==> config.mk <==
export PLATFORM = asap7
export DESIGN_NAME = adder_tree_seq_ctrl
export DESIGN_NICKNAME = d
export VERILOG_FILES = /design/src/rtl/adder_tree_seq_ctrl.sv
export SDC_FILE = /design/constraint.sdc
export NUM_CORES = 1
export LEC_CHECK = 0
export BUFFER_PORTS_ARGS = -buffer_cell BUFx2_ASAP7_75t_R
export CELL_PAD_IN_SITES_DETAIL_PLACEMENT = 1
export CELL_PAD_IN_SITES_GLOBAL_PLACEMENT = 1
export CORE_MARGIN = 1
export CORE_UTILIZATION = 25
export CORNER = BC
export DETAILED_ROUTE_END_ITERATION = 16
export GPL_TIMING_DRIVEN = 0
export PLACE_DENSITY = 0.46
export SETUP_SLACK_MARGIN = 50.0
export SYNTH_ARGS = -nofsm -noshare
export SYNTH_HDL_FRONTEND = slang
export SYNTH_SLANG_ARGS = --single-unit
==> constraint.sdc <==
# times in ps, capacitances in fF
create_clock -name clk_i -period 310 [get_ports clk_i]
set_clock_uncertainty 5 [all_clocks]
set_input_delay 62 -clock clk_i [delete_from_list [all_inputs] [get_ports clk_i]]
set_output_delay 62 -clock clk_i [all_outputs]
set_load 10 [all_outputs]
==> src/rtl/adder_tree_seq_ctrl.sv <==
// Sequencer/accumulator around a free-running adder tree: tags windows, sums N passes, buffers results.
// Latency: window accept to res_valid_o is LATENCY+1 cycles for single-pass results.
// Backpressure: credit-based; last-of-result windows stall unless FIFO + in-flight results < DEPTH.
module adder_tree_seq_ctrl #(
    parameter int W       = 64,
    parameter int LATENCY = 6,
    parameter int DEPTH   = 8,
    parameter int PASS_W  = 8
) (
    input  logic              clk_i,
    input  logic              rst_ni,
    input  logic [PASS_W-1:0] cfg_passes_i,
    input  logic              win_valid_i,
    output logic              win_ready_o,
    input  logic [W-1:0]      tree_sum_i,
    output logic              res_valid_o,
    input  logic              res_ready_i,
    output logic [W-1:0]      res_data_o,
    output logic              busy_o
);

    localparam int PTR_W = (DEPTH > 1) ? $clog2(DEPTH) : 1;
    localparam int CNT_W = $clog2(DEPTH + LATENCY + 1);

    typedef struct packed {
        logic first;
        logic last;
        logic vld;
    } tag_t;

    tag_t              pipe_q [LATENCY];
    tag_t              exit_tag;
    logic [PASS_W-1:0] in_cnt_q;
    logic [PASS_W-1:0] passes_q;
    logic [PASS_W-1:0] passes_eff;
    logic              first_next;
    logic              last_next;
    logic              accept;
    logic [W-1:0]      acc_q;
    logic [W-1:0]      acc_next;
    logic [W-1:0]      mem_q [DEPTH];
    logic [PTR_W-1:0]  wr_ptr_q;
    logic [PTR_W-1:0]  rd_ptr_q;
    logic [CNT_W-1:0]  fifo_cnt_q;
    logic [CNT_W-1:0]  lq;
    logic              pipe_any;
    logic              push;
    logic              pop;

    // The cfg value is only consulted at the first pass; later passes use the latched count.
    always_comb begin
        first_next = (in_cnt_q == '0);
        passes_eff = passes_q;
        if (first_next) begin
            passes_eff = (cfg_passes_i == '0) ? PASS_W'(1) : cfg_passes_i;
        end
        last_next = (in_cnt_q == passes_eff - PASS_W'(1));
    end

    // Every last-tagged entry in the pipe holds a future FIFO slot.
    always_comb begin
        lq       = '0;
        pipe_any = 1'b0;
        for (int i = 0; i < LATENCY; i++) begin
            lq       = lq + CNT_W'(pipe_q[i].last);
            pipe_any = pipe_any | pipe_q[i].vld;
        end
    end

    assign win_ready_o = !last_next || ((fifo_cnt_q + lq) < CNT_W'(DEPTH));
    assign accept      = win_valid_i & win_ready_o;
    assign exit_tag    = pipe_q[LATENCY-1];
    assign acc_next    = exit_tag.first ? tree_sum_i : (acc_q + tree_sum_i);
    assign push        = exit_tag.vld & exit_tag.last;
    assign res_valid_o = (fifo_cnt_q != '0);
    assign res_data_o  = mem_q[rd_ptr_q];
    assign pop         = res_valid_o & res_ready_i;
    assign busy_o      = pipe_any | (in_cnt_q != '0) | (fifo_cnt_q != '0);

    // The tag pipe mirrors the tree's stages so its exit lines up with tree_sum_i.
    always_ff @(posedge clk_i or negedge rst_ni) begin
        if (!rst_ni) begin
            for (int i = 0; i < LATENCY; i++) begin
                pipe_q[i] <= '0;
            end
        end else begin
            pipe_q[0].vld   <= accept;
            pipe_q[0].first <= accept & first_next;
            pipe_q[0].last  <= accept & last_next;
            for (int i = 1; i < LATENCY; i++) begin
                pipe_q[i] <= pipe_q[i-1];
            end
        end
    end

    always_ff @(posedge clk_i or negedge rst_ni) begin
        if (!rst_ni) begin
            in_cnt_q <= '0;
            passes_q <= '0;
        end else if (accept) begin
            if (first_next) begin
                passes_q <= passes_eff;
            end
            in_cnt_q <= last_next ? '0 : (in_cnt_q + PASS_W'(1));
        end
    end

    always_ff @(posedge clk_i or negedge rst_ni) begin
        if (!rst_ni) begin
            acc_q <= '0;
        end else if (exit_tag.vld) begin
            acc_q <= acc_next;
        end
    end

    always_ff @(posedge clk_i or negedge rst_ni) begin
        if (!rst_ni) begin
            for (int i = 0; i < DEPTH; i++) begin
                mem_q[i] <= '0;
            end
            wr_ptr_q   <= '0;
            rd_ptr_q   <= '0;
            fifo_cnt_q <= '0;
        end else begin
            if (push) begin
                assert (fifo_cnt_q < CNT_W'(DEPTH));
                mem_q[wr_ptr_q] <= acc_next;
                wr_ptr_q <= (wr_ptr_q == PTR_W'(DEPTH-1)) ? '0 : (wr_ptr_q + PTR_W'(1));
            end
            if (pop) begin
                rd_ptr_q <= (rd_ptr_q == PTR_W'(DEPTH-1)) ? '0 : (rd_ptr_q + PTR_W'(1));
            end
            case ({push, pop})
                2'b10:   fifo_cnt_q <= fifo_cnt_q + CNT_W'(1);
                2'b01:   fifo_cnt_q <= fifo_cnt_q - CNT_W'(1);
                default: fifo_cnt_q <= fifo_cnt_q;
            endcase
        end
    end

endmodule

==> impl_metrics.py <==
metrics = {
    "global_routing": {
        "grt_pass1_wl_um": 33000,
        "gr-total-overflow": 0,
        "grt_max_degree": 100,
        "grt_use_total_pct": 10.8,
        "grt_pass1_vias": 43200,
    },
    "power": {
        "power_density_nw_per_um2": 27800,
        "irDropWorstVdd_mv": 9.30,
        "p_leak_uw": 0.449,
    },
    "placed_design": {
        "hpwl_um": 17900,
        "place_congestion": 0.584,
        "io_buffers": 134,
        "dpl_cell_area_um2": 669,
    },
    "route": {
        "drtIter0Drc": 1022,
        "wl_m2_um": 11500,
        "drt_pass1_iterations": 5,
        "wl_per_cell_um": 4.30,
        "via_count": 51800,
        "detail-route-antenna-nets": 0,
        "remaining_drc_errors": 0,
        "wirelength_um": 26300,
        "wl_m4_um": 2030,
        "top_layer_used": "M6",
        "avgViaCountPerCell": 8.48,
        "wl_m3_um": 12300,
    },
    "floorplanning": {
        "rows": 182,
        "die_y_um": 51.5,
        "fp.dieW_um": 51.5,
        "initial_core_util_pct": 25.2,
        "io_pins": 143,
        "dieArea_um2": 2650,
        "design.core.area_um2": 2430,
    },
    "synthesis": {
        "avgSynthCellArea_um2": 0.134,
        "ys_types": 48,
        "synthArstFlopShare_pct": 100,
        "synth_simple_gate_area_share_pct": 21.6,
        "synth_compound_area_share_pct": 28.5,
        "postSynthCellCount": 4561,
        "ys_seq_elements": 620,
        "yosysWarnings": 1,
        "synth-xor-area-share_pct": 3.64,
        "netlist_area_um2": 612,
        "synth_fa_ha_area_share_pct": 0.853,
        "ys.flop_type": "DFFASRHQNx1",
        "seq_area_frac_synth_pct": 38.4,
        "synth_comb_area_leader": "compound AO/OA/AOI/OAI gates",
    },
    "sta": {
        "hold_viol_final": 0,
        "timing.final.crit_share_pct": 132,
        "setup_violations": 545,
        "period_needed_ps": 410,
        "slew_headroom_pct": -1.95,
        "rsz0062_at_grt": "true",
        "tightest_slew_ps": 326,
        "fmax_ghz": 2.44,
        "slew_viol_final": 13,
        "worst_slack_ps": -100,
    },
    "critical_path": {
        "cp_max_fo": 9,
        "cp-start-kind": "flip-flop",
        "critical_path_class": "reg2out",
        "critical_path_required_ps": 243,
        "end_kind": "primary output",
        "cp.arrival_ps": 343,
    },
    "clock_network": {
        "cts.clk_slew.worst_paths_ps": 14,
        "clock_latency_ps": 82,
        "root_buffer": "BUFx16f",
        "cts.sinks": 620,
        "cts_tree": "built",
        "numCtsBuffers": 41,
        "clockBufferDepth": 3,
        "cts_htree_levels": 2,
    },
    "final_layout": {
        "antenna_cells": 0,
        "nets": 5711,
        "syn2layout_area_growth_pct": 21.3,
        "final_cell_area_um2": 742,
        "final_util_pct": 30.5,
        "drive_gt1_share_pct": 42.3,
    },
    "min_path": {
        "hold_path.class": "in2reg",
    },
    "outcome": {
        "violations": "slew limit, setup timing",
        "status": "finished, violations left",
    },
    "flow_run": {
        "drv_cap": 0,
    },
}
[metal layers]
layer / global-route usage (%) / up-vias
M7: 0 / -
M6: 0.217 / 0
M5: 1.31 / 8
M4: 1.94 / 221
M3: 22.2 / 2567
M2: 26.8 / 31800
M1: - / 17200
[critical path, cell delays in order, from the launching register on]
cell	delay (ps)
DFFASRHQNx1	43
BUFx6f	15
AND4x2	33
BUFx6f	16
NAND2x2	14
OA21x2	24
OR4x1	29
OR4x1	27
AOI221x1	17
AND2x4	18
NAND2x2	7
BUFx6f	16
[final cells by class]
class | instances | area, µm²
Fill cell | 13100 | 1690
Clock inverter | 11 | 2.36
Buffer | 326 | 33.5
Inverter | 418 | 18.6
Timing Repair Buffer | 379 | 45.9
Clock buffer | 62 | 21.3
Tap cell | 456 | 13.3
Sequential cell | 620 | 235
Multi-Input combinational cell | 3224 | 345
Tie cell | 620 | 27.1
[per-stage QoR]
| step | hold WS (ps) | power, µW | setup TNS, ps | setup slack [ps] | instances |
|---|---|---|---|---|---|
| after detailed placement | 26.6 | 14100 | -26736 | -94.4 | 5777 |
| after global placement | 26.7 | 14200 | -436304 | -751 | 5770 |
| after global routing | 11.8 | 21200 | -26626 | -116 | 6116 |
| final | 16.1 | 20600 | -23467 | -100 | 6116 |
| after floorplan | 25.8 | 11600 | -2035 | -26.4 | 5180 |
| after CTS | 0.832 | 19300 | -23352 | -118 | 5975 |
[cells by family after synthesis]
| kind of cell | count (synthesis) |
|---|---|
| simple gates | 1458 |
| buf+inv | 744 |
| other cells | 1 |
| compound gates | 1562 |
| flops | 620 |
| xor+xnor | 139 |
| fa+ha+maj | 37 |
[layout by cell type (no fill, tap or decap), types with 21 or more instances in the layout]
| master | instances |
|---|---|
| AND4x1 | 62 |
| XNOR2x2 | 131 |
| BUFx12f | 61 |
| AND2x2 | 214 |
| DFFASRHQNx1 | 620 |
| OAI21x1 | 30 |
| OR4x1 | 26 |
| AOI21x1 | 26 |
| BUFx24 | 37 |
| MAJx2 | 32 |
| INVx1 | 404 |
| AOI221x1 | 49 |
| NAND2x2 | 28 |
| NOR2x1 | 137 |
| OR2x2 | 107 |
| OR3x1 | 120 |
| AO21x2 | 34 |
| BUFx2 | 325 |
| AND3x1 | 109 |
| TIEHIx1 | 620 |
| BUFx6f | 159 |
| AND2x4 | 34 |
| OA31x2 | 42 |
| NAND2x1 | 547 |
| OA21x2 | 571 |
| NOR3x1 | 21 |
| OA211x2 | 334 |
| AO221x1 | 31 |
| BUFx3 | 143 |
| AO21x1 | 369 |
[cells in the mapped netlist, types with 49 or more instances]
cell | instances | area, µm²
AND2x2 | 248 | 21.7
AND3x1 | 122 | 10.7
AND4x1 | 65 | 6.63
AO21x1 | 393 | 34.4
AOI221x1 | 49 | 10.0
BUFx2 | 316 | 23.0
DFFASRHQNx1 | 620 | 235
INVx1 | 416 | 18.2
NAND2x1 | 569 | 49.8
NOR2x1 | 144 | 12.6
OA211x2 | 334 | 39.0
OA21x2 | 571 | 58.3
OR2x2 | 107 | 9.36
OR3x1 | 127 | 11.1
XNOR2x2 | 130 | 20.8
[sequential cells by signal, summed over array words and instances (netlist names)]
| signal | cells |
|---|---|
| exit_tag | 3 |
| fifo_cnt_q | 4 |
| in_cnt_q | 8 |
| acc_q | 64 |
| wr_ptr_q | 3 |
| passes_q | 8 |
| mem_q | 512 |
| rd_ptr_q | 3 |
| pipe_q | 15 |
[what timing repair did]
item,CTS,global route
setup endpoints to repair,652,688
pin swaps,170,185
hold buffers,23,0
gates cloned,27,31
resized for setup,484,115
setup buffers,75,109
endpoints found under the hold margin,54,0
[final timing paths]
check,startpoint,endpoint,slack [ps],depth (start not counted)
setup / recovery,in_cnt_q[3]$_DFFE_PN0P_,win_ready_o,-100,11
hold / removal,win_valid_i,in_cnt_q[7]$_DFFE_PN0P_,16,5
setup reg to reg,acc_q[0]$_DFFE_PN0P_,mem_q[160]$_DFFE_PN0P_,-86,15
hold reg to reg,pipe_q[17]$_DFF_PN0_,pipe_q[14]$_DFF_PN0_,23,1
max in group asynchronous,rst_ni,mem_q[111]$_DFFE_PN0P_,35,7
min in group asynchronous,rst_ni,acc_q[42]$_DFFE_PN0P_,23,3
[where the power goes]
group          switching [µW]  leakage, µW  total (µW)  internal (µW)
clock network            1320       0.0231        3410           2080
registers                 394       0.0656        3000           2600
logic                    7820        0.360       14200           6400
total                    9530        0.449       20600          11100
(Power assumes the default switching activity.)
